[src/rtl/pe_ctrl_seq_pkg.sv]
// Shared constants for the PE control sequencer: opcodes, FSM encoding and control-word width.
// Consumers import pe_ctrl_seq_pkg::*.
package pe_ctrl_seq_pkg;

  localparam logic [2:0] ST_IDLE  = 3'd0;
  localparam logic [2:0] ST_ACC   = 3'd1;
  localparam logic [2:0] ST_FLUSH = 3'd2;
  localparam logic [2:0] ST_WB    = 3'd3;
  localparam logic [2:0] ST_DONE  = 3'd4;

  localparam int OP_NOP  = 0;
  localparam int OP_MACC = 1;

  // push, pop, flush, write_valid, write_req, read_req, enable
  localparam int CTRL_FLAG_BITS = 7;

  function automatic int ctrl_width(input int addr_w, input int op_w);
    return 2 * addr_w + op_w + CTRL_FLAG_BITS;
  endfunction

endpackage

[src/rtl/pe_ctrl_seq_if.sv]
// Sequencer bus: start/config/stall towards the sequencer, ctrl/busy/done back out.
// master = requester side, slave = sequencer side.
interface pe_ctrl_seq_if #(
  parameter int PE_BUF_ADDR_WIDTH = 10,
  parameter int OP_CODE_WIDTH     = 3,
  parameter int CNT_WIDTH         = 16
);
  import pe_ctrl_seq_pkg::*;

  localparam int CTRL_WIDTH = ctrl_width(PE_BUF_ADDR_WIDTH, OP_CODE_WIDTH);

  logic                         start;
  logic [CNT_WIDTH-1:0]         cfg_acc_len;
  logic [CNT_WIDTH-1:0]         cfg_num_out;
  logic [PE_BUF_ADDR_WIDTH-1:0] cfg_rd_base;
  logic [PE_BUF_ADDR_WIDTH-1:0] cfg_wr_base;
  logic                         stall;
  logic [CTRL_WIDTH-1:0]        ctrl;
  logic                         busy;
  logic                         done;

  modport master (
    output start, cfg_acc_len, cfg_num_out, cfg_rd_base, cfg_wr_base, stall,
    input  ctrl, busy, done
  );

  modport slave (
    input  start, cfg_acc_len, cfg_num_out, cfg_rd_base, cfg_wr_base, stall,
    output ctrl, busy, done
  );

endinterface

[src/rtl/pe_ctrl_seq.sv]
// PE control sequencer: per output, L MACC reads, one flush, one write-back; registered ctrl word.
// Optional feature macro: PE_NORM_FIFO_EN (norm FIFO push on write-back, pop on done).
module pe_ctrl_seq
  import pe_ctrl_seq_pkg::*;
#(
  parameter int PE_BUF_ADDR_WIDTH = 10,
  parameter int OP_CODE_WIDTH     = 3,
  parameter int CNT_WIDTH         = 16
) (
  input  logic          clk,
  input  logic          reset,
  pe_ctrl_seq_if.slave  bus
);

  localparam int CW = ctrl_width(PE_BUF_ADDR_WIDTH, OP_CODE_WIDTH);
  localparam logic [CNT_WIDTH-1:0]         CNT_ONE  = CNT_WIDTH'(1);
  localparam logic [PE_BUF_ADDR_WIDTH-1:0] ADDR_ONE = PE_BUF_ADDR_WIDTH'(1);

`ifdef PE_NORM_FIFO_EN
  localparam logic NORM_FIFO_EN = 1'b1;
`else
  localparam logic NORM_FIFO_EN = 1'b0;
`endif

  logic [2:0]                   state_q, state_d;
  logic [CNT_WIDTH-1:0]         acc_len_q, acc_len_d;
  logic [CNT_WIDTH-1:0]         num_out_q, num_out_d;
  logic [CNT_WIDTH-1:0]         acc_cnt_q, acc_cnt_d;
  logic [CNT_WIDTH-1:0]         out_cnt_q, out_cnt_d;
  logic [PE_BUF_ADDR_WIDTH-1:0] rd_addr_q, rd_addr_d;
  logic [PE_BUF_ADDR_WIDTH-1:0] wr_addr_q, wr_addr_d;
  logic [CW-1:0]                ctrl_q, ctrl_d;
  logic                         busy_q, busy_d;
  logic                         done_q, done_d;

  logic                         f_push, f_pop, f_flush, f_wvalid, f_wreq, f_rreq, f_en;
  logic [PE_BUF_ADDR_WIDTH-1:0] f_rd_addr, f_wr_addr;
  logic [OP_CODE_WIDTH-1:0]     f_op;

  always_comb begin
    state_d   = state_q;
    acc_len_d = acc_len_q;
    num_out_d = num_out_q;
    acc_cnt_d = acc_cnt_q;
    out_cnt_d = out_cnt_q;
    rd_addr_d = rd_addr_q;
    wr_addr_d = wr_addr_q;
    busy_d    = 1'b0;
    done_d    = 1'b0;
    f_push    = 1'b0;
    f_pop     = 1'b0;
    f_flush   = 1'b0;
    f_wvalid  = 1'b0;
    f_wreq    = 1'b0;
    f_rreq    = 1'b0;
    f_en      = 1'b0;
    f_rd_addr = '0;
    f_wr_addr = '0;
    f_op      = OP_CODE_WIDTH'(OP_NOP);

    // A stall outside IDLE freezes everything and inserts an all-zero word.
    if (bus.stall && state_q != ST_IDLE) begin
      busy_d = (state_q != ST_DONE);
    end else begin
      case (state_q)
        ST_IDLE: begin
          if (bus.start) begin
            acc_len_d = (bus.cfg_acc_len == '0) ? CNT_ONE : bus.cfg_acc_len;
            num_out_d = bus.cfg_num_out;
            rd_addr_d = bus.cfg_rd_base;
            wr_addr_d = bus.cfg_wr_base;
            acc_cnt_d = '0;
            out_cnt_d = '0;
            state_d   = (bus.cfg_num_out == '0) ? ST_DONE : ST_ACC;
          end
        end
        ST_ACC: begin
          busy_d    = 1'b1;
          f_en      = 1'b1;
          f_rreq    = 1'b1;
          f_op      = OP_CODE_WIDTH'(OP_MACC);
          f_rd_addr = rd_addr_q;
          rd_addr_d = rd_addr_q + ADDR_ONE;
          if (acc_cnt_q == acc_len_q - CNT_ONE) begin
            acc_cnt_d = '0;
            state_d   = ST_FLUSH;
          end else begin
            acc_cnt_d = acc_cnt_q + CNT_ONE;
          end
        end
        ST_FLUSH: begin
          busy_d  = 1'b1;
          f_flush = 1'b1;
          state_d = ST_WB;
        end
        ST_WB: begin
          busy_d    = 1'b1;
          f_wreq    = 1'b1;
          f_wvalid  = 1'b1;
          f_push    = NORM_FIFO_EN;
          f_wr_addr = wr_addr_q;
          wr_addr_d = wr_addr_q + ADDR_ONE;
          out_cnt_d = out_cnt_q + CNT_ONE;
          state_d   = (out_cnt_q == num_out_q - CNT_ONE) ? ST_DONE : ST_ACC;
        end
        ST_DONE: begin
          done_d  = 1'b1;
          f_pop   = NORM_FIFO_EN;
          state_d = ST_IDLE;
        end
        default: state_d = ST_IDLE;
      endcase
    end

    ctrl_d = {f_push, f_pop, f_rd_addr, f_wr_addr, f_flush,
              f_wvalid, f_wreq, f_rreq, f_en, f_op};
  end

  always_ff @(posedge clk) begin
    if (reset) begin
      state_q   <= ST_IDLE;
      acc_len_q <= '0;
      num_out_q <= '0;
      acc_cnt_q <= '0;
      out_cnt_q <= '0;
      rd_addr_q <= '0;
      wr_addr_q <= '0;
      ctrl_q    <= '0;
      busy_q    <= 1'b0;
      done_q    <= 1'b0;
    end else begin
      state_q   <= state_d;
      acc_len_q <= acc_len_d;
      num_out_q <= num_out_d;
      acc_cnt_q <= acc_cnt_d;
      out_cnt_q <= out_cnt_d;
      rd_addr_q <= rd_addr_d;
      wr_addr_q <= wr_addr_d;
      ctrl_q    <= ctrl_d;
      busy_q    <= busy_d;
      done_q    <= done_d;
    end
  end

  assign bus.ctrl = ctrl_q;
  assign bus.busy = busy_q;
  assign bus.done = done_q;

endmodule

[src/flat_wrapper.sv]
// flat-port wrapper written by rule: the top's interface ports become plain ports
module pe_ctrl_seq_flat import pe_ctrl_seq_pkg::*;
#(
  parameter int PE_BUF_ADDR_WIDTH = 10,
  parameter int OP_CODE_WIDTH     = 3,
  parameter int CNT_WIDTH         = 16
)
  (clk, reset, bus_start, bus_cfg_acc_len, bus_cfg_num_out, bus_cfg_rd_base, bus_cfg_wr_base, bus_stall, bus_ctrl, bus_busy, bus_done);
  pe_ctrl_seq_if #(.PE_BUF_ADDR_WIDTH(PE_BUF_ADDR_WIDTH), .OP_CODE_WIDTH(OP_CODE_WIDTH), .CNT_WIDTH(CNT_WIDTH)) bus_i ();
  input  logic clk;
  input  logic reset;
  input wire logic [$bits(bus_i.start)-1:0] bus_start;
  input wire logic [$bits(bus_i.cfg_acc_len)-1:0] bus_cfg_acc_len;
  input wire logic [$bits(bus_i.cfg_num_out)-1:0] bus_cfg_num_out;
  input wire logic [$bits(bus_i.cfg_rd_base)-1:0] bus_cfg_rd_base;
  input wire logic [$bits(bus_i.cfg_wr_base)-1:0] bus_cfg_wr_base;
  input wire logic [$bits(bus_i.stall)-1:0] bus_stall;
  output wire logic [$bits(bus_i.ctrl)-1:0] bus_ctrl;
  output wire logic [$bits(bus_i.busy)-1:0] bus_busy;
  output wire logic [$bits(bus_i.done)-1:0] bus_done;
  assign bus_i.start = bus_start;
  assign bus_i.cfg_acc_len = bus_cfg_acc_len;
  assign bus_i.cfg_num_out = bus_cfg_num_out;
  assign bus_i.cfg_rd_base = bus_cfg_rd_base;
  assign bus_i.cfg_wr_base = bus_cfg_wr_base;
  assign bus_i.stall = bus_stall;
  assign bus_ctrl = bus_i.ctrl;
  assign bus_busy = bus_i.busy;
  assign bus_done = bus_i.done;
  pe_ctrl_seq #(.PE_BUF_ADDR_WIDTH(PE_BUF_ADDR_WIDTH), .OP_CODE_WIDTH(OP_CODE_WIDTH), .CNT_WIDTH(CNT_WIDTH)) u_core (.clk(clk), .reset(reset), .bus(bus_i));
endmodule
[config.mk]
export PLATFORM = asap7
export DESIGN_NAME = pe_ctrl_seq_flat
export DESIGN_NICKNAME = d
export VERILOG_FILES = /design/src/rtl/pe_ctrl_seq_pkg.sv /design/src/rtl/pe_ctrl_seq_if.sv /design/src/rtl/pe_ctrl_seq.sv /design/src/flat_wrapper.sv
export SDC_FILE = /design/constraint.sdc
export NUM_CORES = 1
export LEC_CHECK = 0
export ABC_CLOCK_PERIOD_IN_PS = 530
export BUFFER_PORTS_ARGS = -buffer_cell BUFx2_ASAP7_75t_R
export CAP_MARGIN = 25
export CORE_ASPECT_RATIO = 1.25
export CORE_MARGIN = 3
export CORE_UTILIZATION = 63
export CORNER = TC
export DETAILED_ROUTE_END_ITERATION = 8
export PLACE_DENSITY = 0.95
export SLEW_MARGIN = 20
export SYNTH_ARGS = -nofsm -noshare
export SYNTH_HDL_FRONTEND = slang
export SYNTH_SLANG_ARGS = --single-unit
[constraint.sdc]
# times in ps, capacitances in fF
create_clock -name clk -period 530 [get_ports clk]
set_input_delay 26.5 -clock clk [delete_from_list [all_inputs] [get_ports clk]]
set_output_delay 26.5 -clock clk [all_outputs]
set_load 2 [all_outputs]
==> results of run 1 <==
-- worst max-delay path: stages, from the launching register on --
cell and delay [ps]:
DFFHQNx1 95, AND4x1 48, AO21x1 44, NAND2x1 47, OR3x1 68, OR5x1 57, XOR2x2 36, AND3x2 27
-- sequential cells by signal, indices dropped and copies added, names as in the netlist --
signal / count
u_core.bus.done: 1
u_core.out_cnt_q: 16
u_core.wr_addr_q: 10
u_core.state_q: 3
u_core.bus.ctrl: 23
u_core.acc_cnt_q: 16
u_core.bus.busy: 1
u_core.acc_len_q: 16
u_core.rd_addr_q: 10
u_core.num_out_q: 16
-- report_power, final --
part           switching [W]  internal (W)
Combinational       0.000108      0.000115
Sequential         0.0000321      0.000284
Clock              0.0000854     0.0000548
-- worst max path at each step --
stage	startpoint	endpoint	slack [ps]	cells past startpoint
2_1_floorplan	u_core.state_q[2]	u_core.acc_cnt_q[10]	155	11
6_report	u_core.state_q[2]	u_core.acc_cnt_q[10]	92	7
4_1_cts	u_core.state_q[2]	u_core.acc_cnt_q[10]	99	7
3_3_place_gp	u_core.state_q[2]	u_core.acc_cnt_q[10]	112	7
3_5_place_dp	u_core.state_q[2]	u_core.acc_cnt_q[10]	101	7
5_1_grt	u_core.state_q[2]	u_core.acc_cnt_q[10]	83	7
-- cell families (layout without fill, tap and decap cells) --
group           after synthesis  after routing  synth area share
compound gates              141            141            0.1803
xor+xnor                     46             46           0.08215
buf+inv                     122            224           0.07971
flops                       112            112            0.3629
other cells                   1              4         0.0004861
simple gates                278            278            0.2944
-- cell usage after synthesis, types with 19 or more instances --
master / number / area (um^2)
DFFHQNx1: 112 / 32.66
OA211x2: 38 / 4.432
XOR2x2: 20 / 3.208
INVx1: 74 / 3.237
AO21x1: 27 / 2.362
AND2x2: 19 / 1.662
OA21x2: 23 / 2.347
AND3x1: 32 / 2.799
BUFx2: 38 / 2.770
XNOR2x2: 25 / 4.010
NOR2x1: 43 / 3.762
OR2x2: 20 / 1.750
NAND2x1: 54 / 4.724
OR3x1: 30 / 2.624
OR4x1: 28 / 2.858
-- metrics by stage --
| stage | instances | hold WS (ps) | worst slack [ps] | instance area, um^2 |
|---|---|---|---|---|
| finish | 901 | 2.990 | 91.86 | 100.7 |
| global route | 901 | 0.9393 | 82.53 | 100.7 |
| CTS | 901 | 3.123 | 99.41 | 100.7 |
| detailed placement | 838 | 57.86 | 101.4 | 95.44 |
| global placement | 838 | 57.46 | 112.0 | 95.44 |
| floorplan | 703 | 45.90 | 155.2 | 90.12 |
-- repair_timing --
action,4_1_cts,5_1_grt
gates resized for setup,0,0
setup buffers,0,0
hold buffers,47,0
hold endpoints to repair,48,0
-- routing by layer --
layer / part of all wire / routed length [um] / vias up
M7: 0 / 0 / -
M4: 0.12 / 229 / 65
M6: 0.00053 / 1 / 0
M1: - / - / 2635
M5: 0.042 / 79 / 2
M2: 0.34 / 648 / 3637
M3: 0.49 / 938 / 465
-- layout make-up --
type / count / area share
clock buffers: 12 / 0.01433
clock inverters: 4 / 0.004053
flip-flops and latches: 112 / 0.3243
inverters: 74 / 0.03214
tie cells: 4 / 0.001737
well taps: 96 / 0.02779
multi-input cells: 465 / 0.4975
repair buffers: 134 / 0.09815
==> impl_metrics.tcl, run 1 <==
set metrics [dict create \
    status "complete, no violations" \
    skew_ps 5.063 \
    grt_max_degree 59 \
    reg2reg_slack_ps 92 \
    drt_iter0_markers 155 \
    syn_inst 700 \
    initial_utilization 0.6527 \
    grt_pass1_wl_um 3001 \
    synth_cell_type_count 41 \
    cts_buffers 9 \
    rsz0062_at_grt "false" \
    dieArea_um2 323.1 \
    die_w_um 16.69 \
    arrival_ps 494 \
    report.final.slew_viol_count 0 \
    critPathLaunchType "register" \
    cts_buffer_depth 2 \
    setup_viol 0 \
    layout_common_cells "BUFx2, DFFHQNx1, INVx1, NAND2x1, NOR2x1" \
    fin_util 0.7305 \
    ff2ff_path_depth 7 \
    area_growth_pct 11.92 \
    hold_start "bus_cfg_num_out[13]" \
    yosysWarnings 1 \
    reg2reg_from "u_core.state_q[2]" \
    route.detailed.drc 0 \
    io_buffer_count 83 \
    cts_htree_levels 3 \
    rows 48 \
    min_path_cells 3 \
    worstPathRequired_ps 586 \
    critPathKind "reg -> reg" \
    die_y_um 19.36 \
    tns_ps 0 \
    use_m2 0.1383 \
    tightest_slew_ps 175.1 \
    synth-seq-area-share 0.3629 \
    final_nets 856 \
    coreArea_um2 137.9 \
    final_common_cell "BUFx2" \
    viasPerCell 7.552 \
    finalHoldViolCount 0 \
    drv_cap 0 \
    grt_util_all_layers 0.06898 \
    timing.rr.end "u_core.acc_cnt_q[10]" \
    clkSinkCount 112 \
    num_vias 6804 \
    cts_tree "done" \
    path_clk_slew_ps 34 \
    cellLeakagePower_nw 84.22 \
    synth_area_per_cell_um2 0.1286 \
    routedWlPerCell_um 2.105 \
    clock_latency_ps 68 \
    m4_usage 0.02898 \
    slew_headroom 0.4529 \
    gr-total-overflow 0 \
    seqCellArea_um2 32.66 \
    ir_worst_vdd_v 0.003563 \
    grt-busiest-layer "M3" \
    dr.pass1.iters 4 \
    max_freq_mhz 2282 \
    synth_ff_type "DFFHQNx1" \
    total_power_w 0.0006799 \
    powerDensity_mw_per_mm2 6750 \
    cts-root-buf "BUFx4" \
    fillers 603 \
    period_share 0.8267 \
    drt-total-wl_um 1897 \
    grt_pass1_vias 6325 \
    hold_path_class "in -> reg" \
    dp_hpwl_um 1451 \
    drive_gt1_frac 0.3913 \
    multi_input_comb_area_um2 50.11 \
    gp_congestion 0.5829 \
    synthArstFlopShare 0 \
    netlist_area_um2 89.99 \
    end_kind "register" \
    postRouteAntennaNets 0 \
    antenna-diode-count 0 \
    m3_usage 0.1458 \
    io_pins 88 \
    whs_endpoint "u_core.num_out_q[13]" \
    synth-seq-cells 112 \
    finalCriticalPeriod_ps 438.1 \
    critPathMaxFanout 13 \
]
Note: power is estimated with default switching activity, not from simulation.
==> run 2, diff against run 1 <==
ABC_CLOCK_PERIOD_IN_PS = 415   (was 530)
CORE_UTILIZATION = 59   (was 63)
PLACE_DENSITY = 0.9   (was 0.95)
clock period = 415 ps   (was 530 ps; I/O delays follow)
==> impl_metrics.tcl, run 2 (same netlist as run 1, synthesis figures left out) <==
set metrics [dict create \
    critPathMaxFanout 13 \
    layout_common_cells "BUFx2, DFFHQNx1, INVx1, NAND2x1, NOR2x1" \
    slew_headroom 0.4182 \
    m3_length_um 1004 \
    pre_cts_ws_ps 37.73 \
    gr-total-overflow 0 \
    gp_congestion 0.5784 \
    critPathLaunchType "register" \
    path_cells "AND4x2 > AND4x1 > XNOR2x2 > OR3x1 > OR5x1 > AO21x2 > AND3x2" \
    worstPathRequired_ps 481 \
    powerDensity_mw_per_mm2 8469 \
    ir_worst_vdd_v 0.004996 \
    postRouteAntennaNets 0 \
    num_vias 6895 \
    rsz0062_at_grt "false" \
    final_nets 902 \
    area_growth_pct 15.88 \
    clock_latency_ps 69 \
    die_y_um 19.81 \
    timing.critical_path.buf_inv 0 \
    dr.pass1.iters 4 \
    drive_gt1_frac 0.4242 \
    report.final.slew_viol_count 0 \
    grt_pass1_vias 6427 \
    fin_cells 951 \
    cts-root-buf "BUFx4" \
    tightest_slew_ps 186.2 \
    finalHoldViolCount 0 \
    cts_buffer_depth 2 \
    m4_length_um 237 \
    postPlaceCellArea_um2 96.37 \
    routedWlPerCell_um 2.100 \
    cts_htree_levels 3 \
    route.detailed.drc 0 \
    end_kind "register" \
    hold_path_class "in -> reg" \
    drt-total-wl_um 1997 \
    drt-m2-wl_um 665 \
    critPathKind "reg -> reg" \
    drt_iter0_markers 114 \
    viasPerCell 7.250 \
    skew_ps 4.937 \
    largest_reg_flops 23 \
    final_common_cell "BUFx2" \
    initial_utilization 0.6051 \
    drv_cap 0 \
    path_clk_slew_ps 32 \
    clkSinkCount 112 \
    tns_ps 0 \
    grt_util_all_layers 0.06958 \
    die_w_um 17.05 \
    coreArea_um2 148.7 \
    io_buffer_count 83 \
    place_inst 852 \
    critPathMaxStageDelay_ps 75 \
    cts_buffers 9 \
    setup_viol 0 \
    critical-path-top-delay-family "simple AND/OR/NAND/NOR gates" \
    fin_util 0.7012 \
    dp_hpwl_um 1464 \
    rows 50 \
    cellLeakagePower_nw 88.00 \
    period_share 0.9363 \
    cpMaxStageDelayCell "DFFHQNx1" \
    arrival_ps 455 \
    setup_slack_ps 26.43 \
    grt_max_degree 64 \
    cts.repair_timing.setup_buffer_count 0 \
    cts_resized 0 \
    status "complete, no violations" \
    dieArea_um2 337.6 \
    max_freq_mhz 2574 \
    io_pins 88 \
    grt_pass1_wl_um 3102 \
    antenna-diode-count 0 \
    finalCriticalPeriod_ps 388.6 \
    fin_area_um2 104.3 \
    cts_tree "done" \
]
-- run 2: path summary, 6_finish.rpt --
kind | depth (start not counted) | slack, ps | startpoint | end
max | 7 | 26 | u_core.acc_len_q[3] | u_core.acc_cnt_q[4]
min | 5 | 5 | bus_cfg_rd_base[6] | u_core.rd_addr_q[6]
max reg2reg | 7 | 26 | u_core.acc_len_q[3] | u_core.acc_cnt_q[4]
min reg2reg | 1 | 56 | u_core.rd_addr_q[9] | u_core.bus.ctrl[27]
-- run 2: final cells by class --
type	instances	area [um^2]
tie	4	0.1750
clock buffer	12	1.443
tap	100	2.916
fill	660	44.44
sequential	112	32.66
timing repair buffer	180	13.33
multi-input combinational	465	50.11
inverter	74	3.237
clock inverter	4	0.4082
-- run 2: per-layer routing --
metal	GRT usage	up-vias
M1	-	2726
M2	0.1362	3653
M3	0.1477	436
M4	0.02972	78
M5	0.02287	2
M6	0	0
M7	0	-
-- run 2: where the power goes --
| part | switching, W | total (W) | internal, W |
|---|---|---|---|
| clock | 0.000109 | 0.000179 | 0.0000700 |
| combinational | 0.000146 | 0.000304 | 0.000158 |
| sequential | 0.0000366 | 0.000399 | 0.000363 |
-- run 2: repair_timing --
| item | 4_1_cts | 5_1_grt |
|---|---|---|
| setup endpoints to repair | 0 | 0 |
| hold buffers | 81 | 2 |
| endpoints found under the hold margin | 51 | 2 |
-- run 2: per-stage QoR --
stage          hold WS (ps)  total power, W
3_5_place_dp          57.45       0.0006991
5_1_grt              0.9236       0.0009067
3_3_place_gp          57.22       0.0006926
6_report              4.823       0.0008831
2_1_floorplan         40.15       0.0006688
4_1_cts              0.3693       0.0008788
-- run 2: worst register-to-register path, stage by stage, from the launching register on --
cell      delay [ps]
DFFHQNx1          75
AND4x2            53
AND4x1            37
XNOR2x2           37
OR3x1             30
OR5x1             71
AO21x2            52
AND3x2            29
==> run 3, diff against run 2 <==
REMOVE_ABC_BUFFERS = 1   (was unset)
==> impl_metrics.tcl, run 3 (same netlist as run 1, synthesis figures left out) <==
set metrics [dict create \
    status "complete, no violations" \
    clock_latency_ps 68 \
    min_path_cells 3 \
    ff2ff_path_depth 7 \
    routedWlPerCell_um 2.058 \
    dieArea_um2 337.6 \
    drt_iter0_markers 155 \
    initial_utilization 0.6051 \
    critPathKind "reg -> reg" \
    cts_buffers 9 \
    reg2reg_from "u_core.acc_len_q[3]" \
    hold_start "bus_cfg_acc_len[14]" \
    reg2reg_slack_ps 25 \
    fin_area_um2 104.9 \
    report.final.slew_viol_count 0 \
    cellLeakagePower_nw 88.92 \
    num_vias 6828 \
    clkSinkCount 112 \
    postPlaceCellArea_um2 96.45 \
    coreArea_um2 148.7 \
    layout_common_cells "BUFx2, DFFHQNx1, INVx1, NAND2x1, NOR2x1" \
    internal_power_w 0.0006297 \
    path_clk_slew_ps 32 \
    whs_endpoint "u_core.acc_len_q[14]" \
    finalCriticalPeriod_ps 390.4 \
    final_common_cell "BUFx2" \
    timing.rr.end "u_core.acc_cnt_q[10]" \
    powerDensity_mw_per_mm2 8811 \
    clkPwrFrac 0.238 \
    cts_htree_levels 3 \
    p_switching_w 0.0002942 \
    grt_pass1_wl_um 3038 \
    rsz0062_at_grt "false" \
    dr.pass1.iters 4 \
    cts_tree "done" \
    drt-total-wl_um 1949 \
    fin_util 0.7052 \
    max_freq_mhz 2561 \
    tightest_slew_ps 184.7 \
    antenna-diode-count 0 \
    gr-total-overflow 0 \
    end_kind "register" \
    cts_buffer_depth 2 \
    drv_cap 0 \
    cts-root-buf "BUFx4" \
    rows 50 \
    viasPerCell 7.210 \
    area_growth_pct 16.54 \
    critPathMaxStageDelay_ps 75 \
    worstPathRequired_ps 479 \
    grt_max_degree 65 \
    fin_cells 947 \
    slew_headroom 0.4230 \
    io_buffer_count 83 \
    die_y_um 19.81 \
    largest_reg_flops 23 \
    cpMaxStageDelayCell "DFFHQNx1" \
    power_frac_comb 0.331 \
    finalHoldViolCount 0 \
    postRouteAntennaNets 0 \
    grt_util_all_layers 0.06700 \
    dp_hpwl_um 1444 \
    path_cells "AND4x2 > AND4x1 > XNOR2x2 > OR3x1 > OR5x1 > AO21x2 > AND3x2" \
    io_pins 88 \
    gp_congestion 0.5524 \
    setup_viol 0 \
    critPathMaxFanout 13 \
    period_share 0.9408 \
    route.detailed.drc 0 \
    skew_ps 6.025 \
    drive_gt1_frac 0.4227 \
    switching_share 0.3184 \
    grt_pass1_vias 6345 \
    sequentialPowerShare 0.432 \
    arrival_ps 454 \
    die_w_um 17.05 \
    final_nets 898 \
    fillers 684 \
    ir_worst_vdd_v 0.005979 \
    place_inst 852 \
    critPathLaunchType "register" \
    hold_path_class "in -> reg" \
]
-- run 3: cell types whose count changed in the layout (fill, tap and decap cells not counted), sizes merged --
cell / before / now
INV: 78 / 75
BUF: 192 / 190
CKINVDC: 0 / 1
-- run 3: area by class of cell --
| class | instances | area [um^2] | area share |
|---|---|---|---|
| multi-input combinational | 465 | 50.11 | 0.4778 |
| sequential | 112 | 32.66 | 0.3114 |
| timing repair buffer | 176 | 13.09 | 0.1248 |
| inverter | 74 | 3.251 | 0.03100 |
| tap | 100 | 2.916 | 0.02780 |
| clock buffer | 14 | 2.231 | 0.02127 |
| clock inverter | 2 | 0.4374 | 0.004171 |
| tie | 4 | 0.1750 | 0.001668 |
-- run 3: timing repair --
action	4_1_cts	5_1_grt
setup buffers	0	0
endpoints found under the hold margin	50	1
hold buffers	78	1
gates resized for setup	0	0
-- run 3: worst max-delay path by stage --
stage                        start                    to  slack, ps  cells after the start
2_1_floorplan    u_core.state_q[0]   u_core.out_cnt_q[6]        -83                      7
3_3_place_gp   u_core.acc_len_q[3]   u_core.acc_cnt_q[7]         46                      7
3_5_place_dp   u_core.acc_len_q[3]  u_core.acc_cnt_q[10]         39                      7
4_1_cts        u_core.acc_len_q[3]  u_core.acc_cnt_q[10]         31                      7
5_1_grt        u_core.acc_len_q[3]  u_core.acc_cnt_q[10]         20                      7
6_report       u_core.acc_len_q[3]  u_core.acc_cnt_q[10]         25                      7
-- run 3: per-stage QoR --
stage	total power, W	hold slack (ps)	setup TNS (ps)	setup WS, ps
3_3_place_gp	0.0006923	57.37	0	46.07
2_1_floorplan	0.0006505	15.46	-1831	-82.85
4_1_cts	0.0009204	0.2983	0	31.26
3_5_place_dp	0.0006998	57.81	0	38.96
5_1_grt	0.0009458	0.3975	0	20.37
6_report	0.0009240	1.229	0	24.55
-- run 3: critical path, delay by kind of cell, from the launching register on --
kind,cells,cell delay [ps]
AND/OR/NAND/NOR,5,218
AO/OA/AOI/OAI,1,51
XOR/XNOR,1,38
flip-flops,1,75
-- run 3: power by group through the flow --
stage	combinational [W]	sequential, W	clock, W
3_3_place_gp	0.000281	0.000411	0
3_5_place_dp	0.000287	0.000413	0
6_report	0.000306	0.000399	0.000220
2_1_floorplan	0.000237	0.000413	0
5_1_grt	0.000317	0.000401	0.000228
4_1_cts	0.000302	0.000398	0.000220
-- run 3: layer usage --
metal	routed length [um]	GRT usage	vias to the layer above	part of all wire
M1	-	-	2719	-
M2	674	0.1359	3640	0.35
M3	984	0.1445	418	0.50
M4	231	0.02727	51	0.12
M5	58	0.01501	0	0.030
M6	0	0	0	0
M7	0	0	-	0
